## src/rtl/banner_scroller.sv

```systemverilog
// Scrolling message banner for an N_DIGITS multiplexed 7-segment display.
// Generates its own scan and scroll ticks; anodos/segmentos drive the board pins directly.
module banner_scroller #(
  parameter  int CLK_XTAL    = 50_000_000,
  parameter  int CLK_DISPLAY = 240,
  parameter  int CLK_BANNER  = 1,
  parameter  int N_DIGITS    = 4,
  parameter  int MSG_LEN     = 16,
  localparam int AW          = (MSG_LEN > 1) ? $clog2(MSG_LEN) : 1
) (
  input  logic                clk,
  input  logic                rst,
  input  logic                wr_en,
  input  logic [AW-1:0]       wr_addr,
  input  logic [4:0]          wr_data,
  input  logic                dir,
  input  logic                pause,
  input  logic                blink_en,
  output logic [N_DIGITS-1:0] anodos,
  output logic [7:0]          segmentos,
  output logic                shift,
  output logic                wrap
);

  localparam int DIV_D = CLK_XTAL / CLK_DISPLAY;
  localparam int DIV_B = CLK_XTAL / CLK_BANNER;
  localparam int DW    = $clog2(DIV_D);
  localparam int BW    = $clog2(DIV_B);
  localparam int L     = N_DIGITS + MSG_LEN;
  localparam int PW    = $clog2(L);
  localparam int SW    = (N_DIGITS > 1) ? $clog2(N_DIGITS) : 1;

  logic [DW-1:0] cnt_d;
  logic [BW-1:0] cnt_b;
  logic          tick_d;
  logic          tick_b;
  logic [PW-1:0] pos;
  logic [SW-1:0] sel;
  logic          blink_phase;
  logic [4:0]    msg [MSG_LEN];
  logic [4:0]    ch;
  logic [7:0]    glyph;
  logic          wr_ok;
  int            stream_idx;

  assign tick_d = (cnt_d == DW'(DIV_D - 1));
  assign tick_b = (cnt_b == BW'(DIV_B - 1));
  assign wr_ok  = wr_en && ({1'b0, wr_addr} < (AW + 1)'(MSG_LEN));

  // NOTE: all state uses non-blocking (<=) so every register sees pre-edge values.
  always_ff @(posedge clk or negedge rst) begin
    if (!rst) begin
      cnt_d <= '0;
      cnt_b <= '0;
    end else begin
      cnt_d <= tick_d ? '0 : cnt_d + 1'b1;
      cnt_b <= tick_b ? '0 : cnt_b + 1'b1;
    end
  end

  // Scroll position, blink phase and the step/wrap pulses all move on tick_b.
  always_ff @(posedge clk or negedge rst) begin
    if (!rst) begin
      pos         <= '0;
      blink_phase <= 1'b0;
      shift       <= 1'b0;
      wrap        <= 1'b0;
    end else begin
      shift <= 1'b0;
      wrap  <= 1'b0;
      if (tick_b) begin
        blink_phase <= ~blink_phase;
        if (!pause) begin
          shift <= 1'b1;
          if (!dir) begin
            if (pos == PW'(L - 1)) begin
              pos  <= '0;
              wrap <= 1'b1;
            end else begin
              pos <= pos + 1'b1;
            end
          end else begin
            if (pos == '0) begin
              pos  <= PW'(L - 1);
              wrap <= 1'b1;
            end else begin
              pos <= pos - 1'b1;
            end
          end
        end
      end
    end
  end

  always_ff @(posedge clk or negedge rst) begin
    if (!rst) begin
      sel <= '0;
    end else if (tick_d) begin
      sel <= (sel == SW'(N_DIGITS - 1)) ? '0 : sel + 1'b1;
    end
  end

  // NOTE: the message buffer is flops, not RAM, so it can and must reset to blank.
  always_ff @(posedge clk or negedge rst) begin
    if (!rst) begin
      for (int i = 0; i < MSG_LEN; i++) msg[i] <= 5'h10;
    end else if (wr_ok) begin
      msg[wr_addr] <= wr_data;
    end
  end

  // Leading N_DIGITS stream slots are blank padding ahead of the message.
  // NOTE: every always_comb output gets a default first so no latch is inferred.
  always_comb begin
    ch         = 5'h10;
    stream_idx = int'(pos) + (N_DIGITS - 1) - int'(sel);
    if (stream_idx >= L) stream_idx = stream_idx - L;
    if (stream_idx >= N_DIGITS) ch = msg[AW'(stream_idx - N_DIGITS)];
  end

  always_comb begin
    glyph = 8'hFF;
    if (!ch[4]) begin
      case (ch[3:0])
        4'h0: glyph = 8'hC0;
        4'h1: glyph = 8'hF9;
        4'h2: glyph = 8'hA4;
        4'h3: glyph = 8'hB0;
        4'h4: glyph = 8'h99;
        4'h5: glyph = 8'h92;
        4'h6: glyph = 8'h82;
        4'h7: glyph = 8'hF8;
        4'h8: glyph = 8'h80;
        4'h9: glyph = 8'h90;
        4'hA: glyph = 8'h88;
        4'hB: glyph = 8'h83;
        4'hC: glyph = 8'hC6;
        4'hD: glyph = 8'hA1;
        4'hE: glyph = 8'h86;
        default: glyph = 8'h8E;
      endcase
    end
  end

  always_ff @(posedge clk or negedge rst) begin
    if (!rst) begin
      anodos    <= '1;
      segmentos <= 8'hFF;
    end else begin
      anodos    <= (blink_en && blink_phase) ? '1 : ~(N_DIGITS'(1) << sel);
      segmentos <= glyph;
    end
  end

endmodule
```

## config.mk

```make
export PLATFORM = ihp-sg13g2
export DESIGN_NAME = banner_scroller
export DESIGN_NICKNAME = d
export VERILOG_FILES = /design/src/rtl/banner_scroller.sv
export SDC_FILE = /design/constraint.sdc
export NUM_CORES = 1
export LEC_CHECK = 0
export BUFFER_PORTS_ARGS = -buffer_cell sg13g2_buf_4
export CORE_MARGIN = 35
export CORE_UTILIZATION = 53
export CTS_BUF_LIST = sg13g2_buf_2
export CTS_CLUSTER_DIAMETER = 80
export DETAILED_ROUTE_END_ITERATION = 7
export PLACE_DENSITY = 0.84
export SETUP_SLACK_MARGIN = 0.5
export SLEW_MARGIN = 25
export SYNTH_ARGS = -nofsm -noshare
export SYNTH_HDL_FRONTEND = slang
export SYNTH_SLANG_ARGS = --single-unit
export TNS_END_PERCENT = 10
```

## constraint.sdc

```tcl
create_clock -name clk -period 1.8 [get_ports clk]
set_clock_uncertainty 0.15 [all_clocks]
set_input_delay 0.09 -clock clk [delete_from_list [all_inputs] [get_ports clk]]
set_output_delay 0.09 -clock clk [all_outputs]
set_load 0.1 [all_outputs]
```

Yosys cells after proc, flatten, opt, wreduce, memory -nomap -nowiden
Memory sizes are Yosys's and may differ from the RTL's.
Cells that the tools add are included.
{"block": "totals", "romBits": 112, "n_memories": 1, "reg_bits": 146, "word_cells": 77, "inputBits": 15, "out_inout_bits": 14}
{"block": "classes", "n_shift": 1, "add_sub_neg": 9, "eq_ne": 4, "n_reduce_logical": 4, "magnitude_cmp": 5, "mux": 23, "n_bitwise": 5}
{"memory": "(no name shown)", "depth": 16, "width": 7, "rd": 1, "rd_ports_with_merged_regs": 0, "wr": 0, "line": "124", "text": "case (ch[3:0])"}
{"cell": "bitwise mux 80 bit", "count": 1}
{"cell": "two-way mux 5 bit", "count": 7}
{"cell": "greater-or-equal comparator 32 x 4 -> 1 bit (second input constant)", "count": 1}
{"cell": "two-way mux 32 bit", "count": 1}
{"cell": "adder 26 x 1 -> 26 bit (second input constant)", "count": 1}
{"cell": "equality test 26 bit (second input constant)", "count": 1}
{"cell": "two-way mux 26 bit", "count": 1}
{"cell": "binary-select mux 5 bit (select 4 bit)", "count": 1}
{"cell": "demux 5 bit (select 4 bit)", "count": 1}
{"cell": "adder 18 x 1 -> 18 bit (second input constant)", "count": 1}
{"cell": "equality test 18 bit (second input constant)", "count": 1}
{"cell": "two-way mux 18 bit", "count": 1}
{"cell": "two-way mux 8 bit", "count": 1}
{"cell": "inverter 4 bit", "count": 2}
{"cell": "subtractor 7 x 6 -> 8 bit (second input constant)", "count": 1}
{"cell": "greater-or-equal comparator 7 x 6 -> 1 bit (second input constant)", "count": 1}
{"cell": "two-way mux 1 bit", "count": 7}
{"cell": "subtractor 6 x 2 -> 7 bit", "count": 1}
{"cell": "adder 5 x 2 -> 6 bit (second input constant)", "count": 1}
{"cell": "adder 5 x 1 -> 5 bit (second input constant)", "count": 1}
{"cell": "equality test 5 bit (second input constant)", "count": 1}
{"cell": "greater-or-equal comparator 4 x 5 -> 1 bit (second input constant)", "count": 1}
{"cell": "greater-or-equal comparator 5 bit (second input constant)", "count": 1}
{"cell": "logical NOT 5 bit", "count": 1}
{"cell": "12 further kinds", "count": 14}

Logic depth before layout (Yosys ltp)
Gate-level depths: netlist of run 1.
An unclocked memory read counts as a cell.
{"block": "depth", "depth_word": 12, "mapped_depth": 12, "ltp_nobuf": 8}

Worst setup path before layout of run 1
No wires, ideal clock.
{"block": "synth_timing", "path_kind": "register -> register", "startpoint": "register pos[0]", "endpoint": "register segmentos[1]", "period_less_slack_ns": 1.814, "required_time_ns": 1.517, "path_stages_with_launch": 12, "n_path_buf": 3, "setup_ns": 0.133, "arrival_time_ns": 1.531, "setup_slack_ns": -0.014, "path_cell_list": "dfrbpq_1 -> nor2b_2 -> a21oi_2 -> or2_1 -> a221oi_1 -> buf_4 -> mux4_1 -> buf_8 -> or2_2 -> buf_8 -> o21ai_1 -> a221oi_1"}
{"block": "synth_between", "elab_chain_cells": 12, "elab_cells_between_ends": 14, "cone_classes": "add/sub: 4; order compare: 2; mux: 6; bitwise: 1; memory: 1"}
{"element": "start: declaration", "line": "37", "text": "logic [PW-1:0] pos;"}
{"element": "start signal: assignment", "line": "80", "text": "pos <= pos + 1'b1;"}
{"element": "start signal: assignment", "line": "84", "text": "pos <= PW'(L - 1);"}
{"element": "start signal: assignment", "line": "87", "text": "pos <= pos - 1'b1;"}
{"element": "adder 5 x 2 -> 6 bit (*)", "line": "116", "text": "stream_idx = int'(pos) + (N_DIGITS - 1) - int'(sel);"}
{"element": "subtractor 6 x 2 -> 7 bit (*)", "line": "116"}
{"element": "subtractor 7 x 6 -> 8 bit or greater-or-equal comparator 7 x 6 -> 1 bit (tied branches)", "line": "117", "text": "if (stream_idx >= L) stream_idx = stream_idx - L;"}
{"element": "two-way mux 32 bit (*)", "line": "117"}
{"element": "subtractor 4 bit", "line": "118", "text": "if (stream_idx >= N_DIGITS) ch = msg[AW'(stream_idx - N_DIGITS)];"}
{"element": "inverter 4 bit (not written as such)", "line": "118"}
{"element": "binary-select mux 5 bit (select 4 bit)", "line": "118"}
{"element": "two-way mux 5 bit (not written as such) (2 in series)", "line": "118"}
{"element": "two-way mux 5 bit (*)", "line": "118"}
{"element": "memory (16 x 7 bit)"}
{"element": "two-way mux 8 bit (*)", "line": "123", "text": "if (!ch[4]) begin"}
{"element": "end signal: assignment", "line": "151", "text": "segmentos <= glyph;"}
{"element": "end: declaration", "line": "20", "text": "output logic [7:0] segmentos,"}
Mark *: on every way between the ends. The rest lies on a longest branch, timed or not. The select of a mux whose other input is x is not followed.
A chain may end at the register's enable or synchronous reset.

Worst setup path after layout of run 1
Same ends and word-level chain as after synthesis.

==> impl_metrics.ini, run 1 <==
[outcome]
status = finished with violations
failed_checks = negative hold slack, max-fanout violations, negative setup slack

[cells_and_area]
drive_above_1_share = 0.215
n_antenna_cell = 0
fill_cells = 1070
area_growth_pct = 12.7
finalNetCount = 729

[cts]
cts_tree = done
clkTransAtPathRegs_ns = 0.07
cts_sinks = 145
htreeDepth = 5
numCtsBuffers = 49
clockBufferDepth = 3
cts-root-buf = buf_2
insertion_delay_ns = 0.43

[sta]
hold_violations = 3
rsz0062_at_grt = true
slew_viol_final = 0
timing.final.crit_share = 1.03
fin_crit_ns = 1.85
setup_viol = 3
fin_ws_ns = -0.0526
slew_headroom = 0.794
max_freq_mhz = 540
drv_fanout = 1
finalSetupTns_ns = -0.110
worstMarginPinSlew_ns = 0.517
holdWs_ns = -0.0240

[global_route]
overflow = 0
first_global_vias = 5059
grt_usage = 0.0536
grt_max_degree = 17
grt_pass1_wl_um = 33000
metal2_usage = 0.131
antenna_found_initial = 0
top_usage_layer = Metal2
use_metal3 = 0.0869
use_metal4 = 0.000586

[drt]
dr.pass1.iters = 4
drcViolationCount = 0
viasPerCell = 6.61
vias = 4809
wl_per_cell_um = 29.1
wl_metal2_um = 11300
drtIter0Drc = 218
wl_metal4_um = 636
wl_metal3_um = 9170
routed_wirelength_um = 21100
ant_nets = 0

[worst_setup_path]
critPathMostFrequentCell = a221oi_1
crit_slowest_cell = mux4_1
required_ns = 1.93
crit_arrival_ns = 1.98
start_kind = flip-flop
critPathKind = flip-flop to flip-flop
cpPeakStageDelay_ns = 0.31
path_max_fanout = 7
end_kind = flip-flop
crit_chain = nor2b_2 -> a21oi_2 -> or2_1 -> a221oi_1 -> buf_4 -> mux4_1 -> or2_2 -> o21ai_1 -> a221oi_1

[pwr]
p_clk_frac = 0.185
peakVddDrop_mv = 6.77
intPower_mw = 5.91
swShare = 0.195
powerDensity_nw_per_um2 = 508
power_frac_comb = 0.128
total_leakage_power_nw = 667
switching_power_mw = 1.43
pwr-share-seq = 0.687

[place]
portBuffers = 27
place_hpwl_um = 15200
globalplace.congestion = 0.503

[die]
die_y_um = 226
taps = 0
die_area_um2 = 50900
initial_core_util = 0.547
rows = 40
die_w_um = 226
coreArea_um2 = 23400
ios = 29

[synth]
syn_nets = 596
synth_area_um2 = 12800
synth_ff_type = dfrbpq_1
yosysSeqAreaShare = 0.554
synthCells = 581
ys_ff_latch = 145
ys_types = 38
syn_area_per_cell_um2 = 22.1
ys_warn_count = 1

[job]
maxCapViolCount = 0

[worst_hold_path]
hold_class = input port to flip-flop
cell usage after synthesis, types with 2 or more instances:
master	instances	area, um^2
nor2b_1	7	63.5
and3_1	5	63.5
nor2_2	2	21.8
buf_2	2	18.1
buf_8	10	236
o21ai_1	11	99.8
inv_1	30	163
a221oi_1	7	102
and2_1	10	90.7
nor3_2	2	32.7
dfrbpq_1	145	7100
xor2_1	28	406
nand2b_1	8	72.6
buf_1	26	189
nor4_1	6	65.3
nand2_1	28	203
nand3_1	14	127
xnor2_1	22	319
nand3b_1	5	63.5
and4_1	2	29.0
a21oi_1	16	145
nand2_2	2	21.8
a22oi_1	5	54.2
nand4_1	6	65.3
mux2_1	78	1420
a21o_1	2	25.4
nor2_1	51	370
or2_1	2	18.1
mux4_1	25	953
nor2b_2	2	25.4
nor3_1	10	90.7
buf_4	6	87.1
path summary, 6_finish.rpt:
check / startpoint / end / slack [ns] / cells after the start
max in group asynchronous: rst / blink_phase / 0.85 / 4
hold / removal: wr_addr[0] / msg[2] / -0.02 / 4
min in group asynchronous: rst / cnt_d[15] / 0.28 / 3
setup reg to reg: pos[0] / segmentos[1] / -0.05 / 9
hold reg to reg: blink_phase / blink_phase / 0.12 / 1
setup / recovery: pos[0] / segmentos[1] / -0.05 / 9
flip-flops by register name, indices dropped and copies added (netlist names):
register and cells:
wrap 1, msg 80, cnt_d 18, sel 2
shift 1, blink_phase 1, cnt_b 26, segmentos 7
pos 5, anodos 4
cell usage in the layout, fill, tap and decap left out, drive strengths merged, types with 6 or more instances in the layout:
master         n
and2          11
inv           45
nor2b          9
nand4          6
buf          159
o21ai         11
mux2          78
a21oi         17
nor3          12
nand3         14
nand2b         8
xnor2         22
nand2         30
dlygate4sd3   14
nor2          53
a221oi         7
nor4           7
xor2          28
dfrbpq       145
mux4          25
layer usage:
metal	up-vias	share of wire
Metal5	-	0
Metal4	0	0.030
Metal1	2415	-
Metal3	122	0.43
Metal2	2272	0.54
worst max-delay path: cells and delay by family, from the launching register on:
family          cells  cell delay [ns]
compound gates      4             0.43
mux                 1             0.31
flops               1             0.20
simple gates        3             0.44
buf+inv             1             0.17
cell type report:
class                           instances  area (um^2)  area share
Timing Repair Buffer                  126         1480       0.102
Clock buffer                           49          445      0.0308
Clock inverter                         15         81.6     0.00565
Sequential cell                       145         7120       0.493
Multi-Input combinational cell        361         5150       0.356
Inverter                               30          171      0.0118
Tie cell                                1         7.26    0.000502
repair_timing:
item / 4_1_cts / 5_1_grt
endpoints found under the setup margin: 46 / 51
gates resized for setup: 3 / 63
setup buffers: 5 / 3
endpoints found under the hold margin: 124 / 6
pin swaps: 1 / 60
hold buffers: 15 / 1
kinds of logic (layout without fill, tap and decap cells):
kind of cell | Yosys count | count (layout) | synth area share
AND/OR/NAND/NOR | 166 | 166 | 0.116
AO/OA/AOI/OAI | 42 | 42 | 0.0344
other | 1 | 1 | 0.000566
flip-flops | 145 | 145 | 0.554
buffers and inverters | 74 | 220 | 0.0541
XOR/XNOR | 50 | 50 | 0.0566
multiplexers | 103 | 103 | 0.185
power groups by stage:
stage	registers [mW]	clock network [mW]	logic [mW]
2_1_floorplan	5.05	0	0.667
3_3_place_gp	5.08	0	0.842
3_5_place_dp	5.10	0	0.873
4_1_cts	5.04	1.36	0.915
5_1_grt	5.06	1.50	1.01
6_report	5.04	1.36	0.937
stage by stage:
stage	util	setup WS, ns	area [um^2]	instances	total power [mW]
final	0.616	-0.0526	14500	727	7.34
after global routing	0.616	-0.123	14500	727	7.57
after CTS	0.606	0.00562	14200	723	7.31
after detailed placement	0.570	-0.0568	13400	639	5.98
after global placement	0.570	0.0145	13400	639	5.92
after floorplan	-	0.00959	12800	581	5.71
Note: power is estimated with default switching activity, not from simulation.
==> inputs of run 2 (changes only) <==
--- a/config.mk
+++ b/config.mk
@@ -11,7 +11,7 @@
 export CTS_BUF_LIST = sg13g2_buf_2
 export CTS_CLUSTER_DIAMETER = 80
 export DETAILED_ROUTE_END_ITERATION = 7
-export PLACE_DENSITY = 0.84
+export PLACE_DENSITY = 0.81
 export SETUP_SLACK_MARGIN = 0.5
 export SLEW_MARGIN = 25
 export SYNTH_ARGS = -nofsm -noshare
==> constraint.sdc (replaced) <==
create_clock -name clk -period 2 [get_ports clk]
set_clock_uncertainty 0.15 [all_clocks]
set_input_delay 0.1 -clock clk [delete_from_list [all_inputs] [get_ports clk]]
set_output_delay 0.1 -clock clk [all_outputs]
set_load 0.1 [all_outputs]
==> impl_metrics.ini, run 2 (same netlist as run 1, synthesis figures left out) <==
[worst_setup_path]
cpPeakStageDelay_ns = 0.29
crit_family = simple AND/OR/NAND/NOR gates
cp-startpoint = pos[0]
critPathKind = flip-flop to flip-flop
path_buf_inv = 2
rr_worst_depth = 10
critPathMostFrequentCell = a221oi_1
crit_chain = nor2b_2 -> a21oi_2 -> or2_1 -> a221oi_1 -> buf_4 -> mux4_1 -> buf_1 -> nand2b_1 -> and2_1 -> a221oi_1
critical_path_depth = 10
endpoint = segmentos[0]
rr_startpoint = pos[0]
end_kind = flip-flop
crit_slowest_cell = mux4_1
start_kind = flip-flop
crit_arrival_ns = 2.01
timing.rr.end = segmentos[0]
path_max_fanout = 5
reg2reg_slack_ns = 0.12
required_ns = 2.12

[cts]
cts_sinks = 145
htreeDepth = 5
clkTransAtPathRegs_ns = 0.06
cts_tree = done
cts-root-buf = buf_2
insertion_delay_ns = 0.43
clockBufferDepth = 3
numCtsBuffers = 49

[place]
place_hpwl_um = 14700
globalplace.congestion = 0.483
portBuffers = 27

[cells_and_area]
largest-register = msg
area_growth_pct = 11.2
fill_cells = 1106
multi_input_area_um2 = 5030
layout_common_cells = dfrbpq_1, mux2_1, buf_1, buf_2, nor2_1
final_common_cell = dfrbpq_1
n_antenna_cell = 0
reg_top3 = msg x80, cnt_b x26, cnt_d x18
postLayoutCoreUtil = 0.608
largest_register_ffs = 80
finalNetCount = 729
seqCellArea_um2 = 7110
drive_above_1_share = 0.158

[pwr]
swShare = 0.193
total_leakage_power_nw = 668
total_power_mw = 6.59
intPower_mw = 5.31
pwr-share-seq = 0.688
switching_power_mw = 1.27
powerDensity_nw_per_um2 = 462
power_frac_comb = 0.127
p_clk_frac = 0.185
peakVddDrop_mv = 6.53

[sta]
rsz0062_at_grt = true
setup_viol = 0
slew_headroom = 0.771
fin_crit_ns = 1.88
finalSetupTns_ns = 0
timing.final.crit_share = 0.942
drv_fanout = 1
slew_viol_final = 0
max_freq_mhz = 531
worstMarginPinSlew_ns = 0.575
hold_violations = 0
holdWs_ns = 0.0693

[global_route]
metal2_usage = 0.133
antenna_found_initial = 0
grt_usage = 0.0535
overflow = 0
first_global_vias = 5037
grt_pass1_wl_um = 32800
grt_max_degree = 17
use_metal3 = 0.0847
top_usage_layer = Metal2
use_metal4 = 0.000753

[drt]
drtIter0Drc = 272
ant_nets = 0
drcViolationCount = 0
routed_wirelength_um = 20500
wl_per_cell_um = 28.2
vias = 4729
viasPerCell = 6.50
dr.pass1.iters = 4

[die]
die_w_um = 226
coreArea_um2 = 23400
die_area_um2 = 50900
taps = 0
initial_core_util = 0.547
rows = 40
ios = 29
die_y_um = 226

[job]
maxCapViolCount = 0

[worst_hold_path]
hold_class = input port to flip-flop

[outcome]
failed_checks = max-fanout violations
status = finished with violations
run 2: area by class of cell:
type / instances / area share
clock buffer: 49 / 0.0312
clock inverter: 15 / 0.00573
inverter: 30 / 0.0115
multi-input combinational: 361 / 0.353
sequential: 145 / 0.499
tie: 1 / 0.000509
timing repair buffer: 126 / 0.0991
run 2: what timing repair did:
item / 4_1_cts / 5_1_grt
setup endpoints to repair: 34 / 44
hold endpoints to repair: 108 / 0
hold buffers: 18 / 0
setup buffers: 15 / 6
resized for setup: 16 / 1
pin swaps: 6 / 4
cloned: 0 / 0
run 2: power groups by stage:
| stage | Combinational (mW) | Sequential [mW] | Clock [mW] |
|---|---|---|---|
| finish | 0.835 | 4.53 | 1.22 |
| global route | 0.895 | 4.55 | 1.37 |
| CTS | 0.822 | 4.53 | 1.23 |
| detailed placement | 0.774 | 4.59 | 0 |
| global placement | 0.753 | 4.58 | 0 |
| floorplan | 0.600 | 4.54 | 0 |
run 2: worst min path at each step:
| stage | to | cells past startpoint | slack, ns | start |
|---|---|---|---|---|
| floorplan | msg[29] | 1 | 0.02 | wr_data[4] |
| global placement | msg[4] | 2 | 0.12 | wr_data[4] |
| detailed placement | blink_phase | 1 | 0.12 | blink_phase |
| CTS | msg[29] | 3 | 0.05 | wr_data[4] |
| global route | msg[29] | 3 | 0.02 | wr_data[4] |
| finish | msg[4] | 3 | 0.07 | wr_data[4] |
run 2: routing by layer:
metal,part of all wire,routed length [um]
Metal5,0,0
Metal2,0.53,11000
Metal4,0.028,578
Metal3,0.44,8990
run 2: tightest hold or removal path: stages:
cell and delay, ns:
dlygate4sd3_1 0.35, buf_4 0.10, a21oi_1 0.05
run 2: through the flow:
| step | cells | instance area [um^2] | setup slack (ns) |
|---|---|---|---|
| after floorplan | 581 | 12800 | 0.210 |
| after global placement | 624 | 13200 | 0.105 |
| after detailed placement | 624 | 13200 | 0.00379 |
| after CTS | 721 | 14200 | 0.177 |
| after global routing | 727 | 14300 | 0.00733 |
| final | 727 | 14300 | 0.117 |
==> inputs of run 3 (changes only) <==
--- a/config.mk
+++ b/config.mk
@@ -5,7 +5,8 @@
 export SDC_FILE = /design/constraint.sdc
 export NUM_CORES = 1
 export LEC_CHECK = 0
-export BUFFER_PORTS_ARGS = -buffer_cell sg13g2_buf_4
+export ABC_AREA = 1
+export BUFFER_PORTS_ARGS = -buffer_cell sg13g2_buf_2
 export CORE_MARGIN = 35
 export CORE_UTILIZATION = 53
 export CTS_BUF_LIST = sg13g2_buf_2
==> impl_metrics.ini, run 3 <==
[sta]
slew_headroom = 0.838
drv_fanout = 1
worstMarginPinSlew_ns = 0.407
fin_ws_ns = 0.0515
hold_violations = 0
rsz0062_at_grt = true
max_freq_mhz = 513
finalSetupTns_ns = 0
fin_crit_ns = 1.95
holdWs_ns = 0.0839
timing.final.crit_share = 0.974
setup_viol = 0
slew_viol_final = 0

[drt]
wl_metal3_um = 11000
routed_wirelength_um = 24700
wl_metal4_um = 1070
ant_nets = 0
dr.pass1.iters = 5
wl_per_cell_um = 22.7
wl_metal2_um = 12600
vias = 6430
viasPerCell = 5.92
drcViolationCount = 0
drtIter0Drc = 316

[outcome]
status = finished with violations
failed_checks = max-fanout violations

[cells_and_area]
n_antenna_cell = 0
fill_cells = 1110
multi_input_area_um2 = 5570
final_common_cell = nand2_1
finalNetCount = 1089
reg_top3 = msg x80, cnt_b x26, cnt_d x18
largest_register_ffs = 80
seqCellArea_um2 = 7130
drive_above_1_share = 0.221
final_cells = 1087
area_growth_pct = 20.0
largest-register = msg
layout_common_cells = nand2_1, dfrbpq_1, buf_1, o21ai_1, buf_2

[synth]
ys_types = 27
synth.top_cells.by_count = nand2_1, dfrbpq_1, o21ai_1
netlist.area_leader.share = 0.541
ys_ff_latch = 145
synth_largest_area_cell = dfrbpq_1
yosys-top-cells-area = dfrbpq_1, nand2_1, o21ai_1, nor2_1, a21oi_1
ys_warn_count = 1
yosysSeqAreaShare = 0.541
yosysMostFrequentCell = nand2_1
syn_nets = 876
synth_ff_type = dfrbpq_1
syn_area_per_cell_um2 = 15.3
synthCells = 861
synth_area_um2 = 13100

[worst_setup_path]
end_kind = flip-flop
required_ns = 2.17
start_kind = flip-flop
critPathKind = flip-flop to flip-flop
crit_arrival_ns = 2.12
rr_worst_depth = 16
reg2reg_slack_ns = 0.05
path_max_fanout = 5

[global_route]
overflow = 0
antenna_found_initial = 0
grt_usage = 0.0606
grt_pass1_wl_um = 37600
first_global_vias = 6290
grt_max_degree = 17

[pwr]
peakVddDrop_mv = 4.70
powerDensity_nw_per_um2 = 416
total_leakage_power_nw = 602
total_power_mw = 6.55

[cts]
htreeDepth = 5
clockBufferDepth = 3
numCtsBuffers = 49
clkTransAtPathRegs_ns = 0.06
cts_tree = done
cts-root-buf = buf_2
cts_sinks = 145
insertion_delay_ns = 0.44

[worst_hold_path]
hold_depth = 4
hold_class = input port to flip-flop

[die]
die_area_um2 = 51700
taps = 0
rows = 40
die_y_um = 227
ios = 29
coreArea_um2 = 23700
initial_core_util = 0.553
die_w_um = 227

[place]
place_ws_ns = 0.0280
globalplace.congestion = 0.478
portBuffers = 27
place_hpwl_um = 16600
dpl.cell_count = 926

[job]
maxCapViolCount = 0
run 3: cell count changes in the layout (fill, tap and decap cells not counted), sizes merged, moves of 25 or more:
cell / delta
o21ai: +99
buf: +75
nor2b: +37
nand2: +138
mux2: -73
a21oi: +43
inv: +51
nor2: +27
mux4: -25
run 3: critical path, stage by stage (launching register included):
cell and delay (ns):
dfrbpq_2 0.21, buf_2 0.10, nand2_1 0.06, o21ai_1 0.14, nand2_1 0.10, nand3_1 0.10
buf_1 0.11, a21oi_2 0.09, nand2_2 0.10, a21oi_2 0.07, buf_2 0.10, nor3_2 0.16
nand2_1 0.08, nor2_1 0.11, nor2_1 0.06, nand2_1 0.05, a21oi_2 0.06
run 3: cell type report:
class	count	share of cell area
multi-input cells	591	0.353
flip-flops and latches	145	0.452
clock inverters	15	0.00518
repair buffers	205	0.130
tie cells	1	0.000460
clock buffers	49	0.0282
inverters	81	0.0304
run 3: routing by layer:
metal   vias to the layer above  part of all wire  track usage
Metal2                     2917              0.51        0.148
Metal5                        -            0.0019            0
Metal4                        8             0.043     0.000249
Metal3                      192              0.44       0.0987
Metal1                     3313                 -            -
run 3: repair_timing:
| action | 4_1_cts | 5_1_grt |
|---|---|---|
| pin swaps | 16 | 61 |
| hold buffers | 22 | 0 |
| setup buffers | 50 | 25 |
| hold endpoints to repair | 111 | 0 |
| endpoints found under the setup margin | 33 | 45 |
| resized for setup | 31 | 105 |
run 3: path summary, 6_finish.rpt:
kind,from,to
worst max-delay path,pos[0],segmentos[3]
worst min-delay path,wr_data[0],msg[5]
worst max register to register,pos[0],segmentos[3]
worst min register to register,cnt_d[0],cnt_d[0]
max in group asynchronous,rst,cnt_b[12]
min in group asynchronous,rst,msg[16]
run 3: cell families (layout without fill, tap and decap cells):
family                 Yosys count  count (layout)  share of synthesized area
AO/OA/AOI/OAI                  175             175                      0.122
AND/OR/NAND/NOR                385             385                      0.242
other                            1               1                   0.000553
multiplexers                     5               5                    0.00691
XOR/XNOR                        26              26                     0.0287
flip-flops                     145             145                      0.541
buffers and inverters          124             350                     0.0591
run 3: per-stage QoR:
stage / utilization / area (um^2)
after global placement: 0.578 / 13700
after detailed placement: 0.578 / 13700
after global routing: 0.664 / 15800
after CTS: 0.636 / 15100
final: 0.664 / 15800
after floorplan: - / 13100
run 3: report_power, final:
group / internal [mW] / switching [mW]
clock: 0.504 / 0.716
sequential: 4.34 / 0.127
combinational: 0.359 / 0.502
total: 5.21 / 1.34
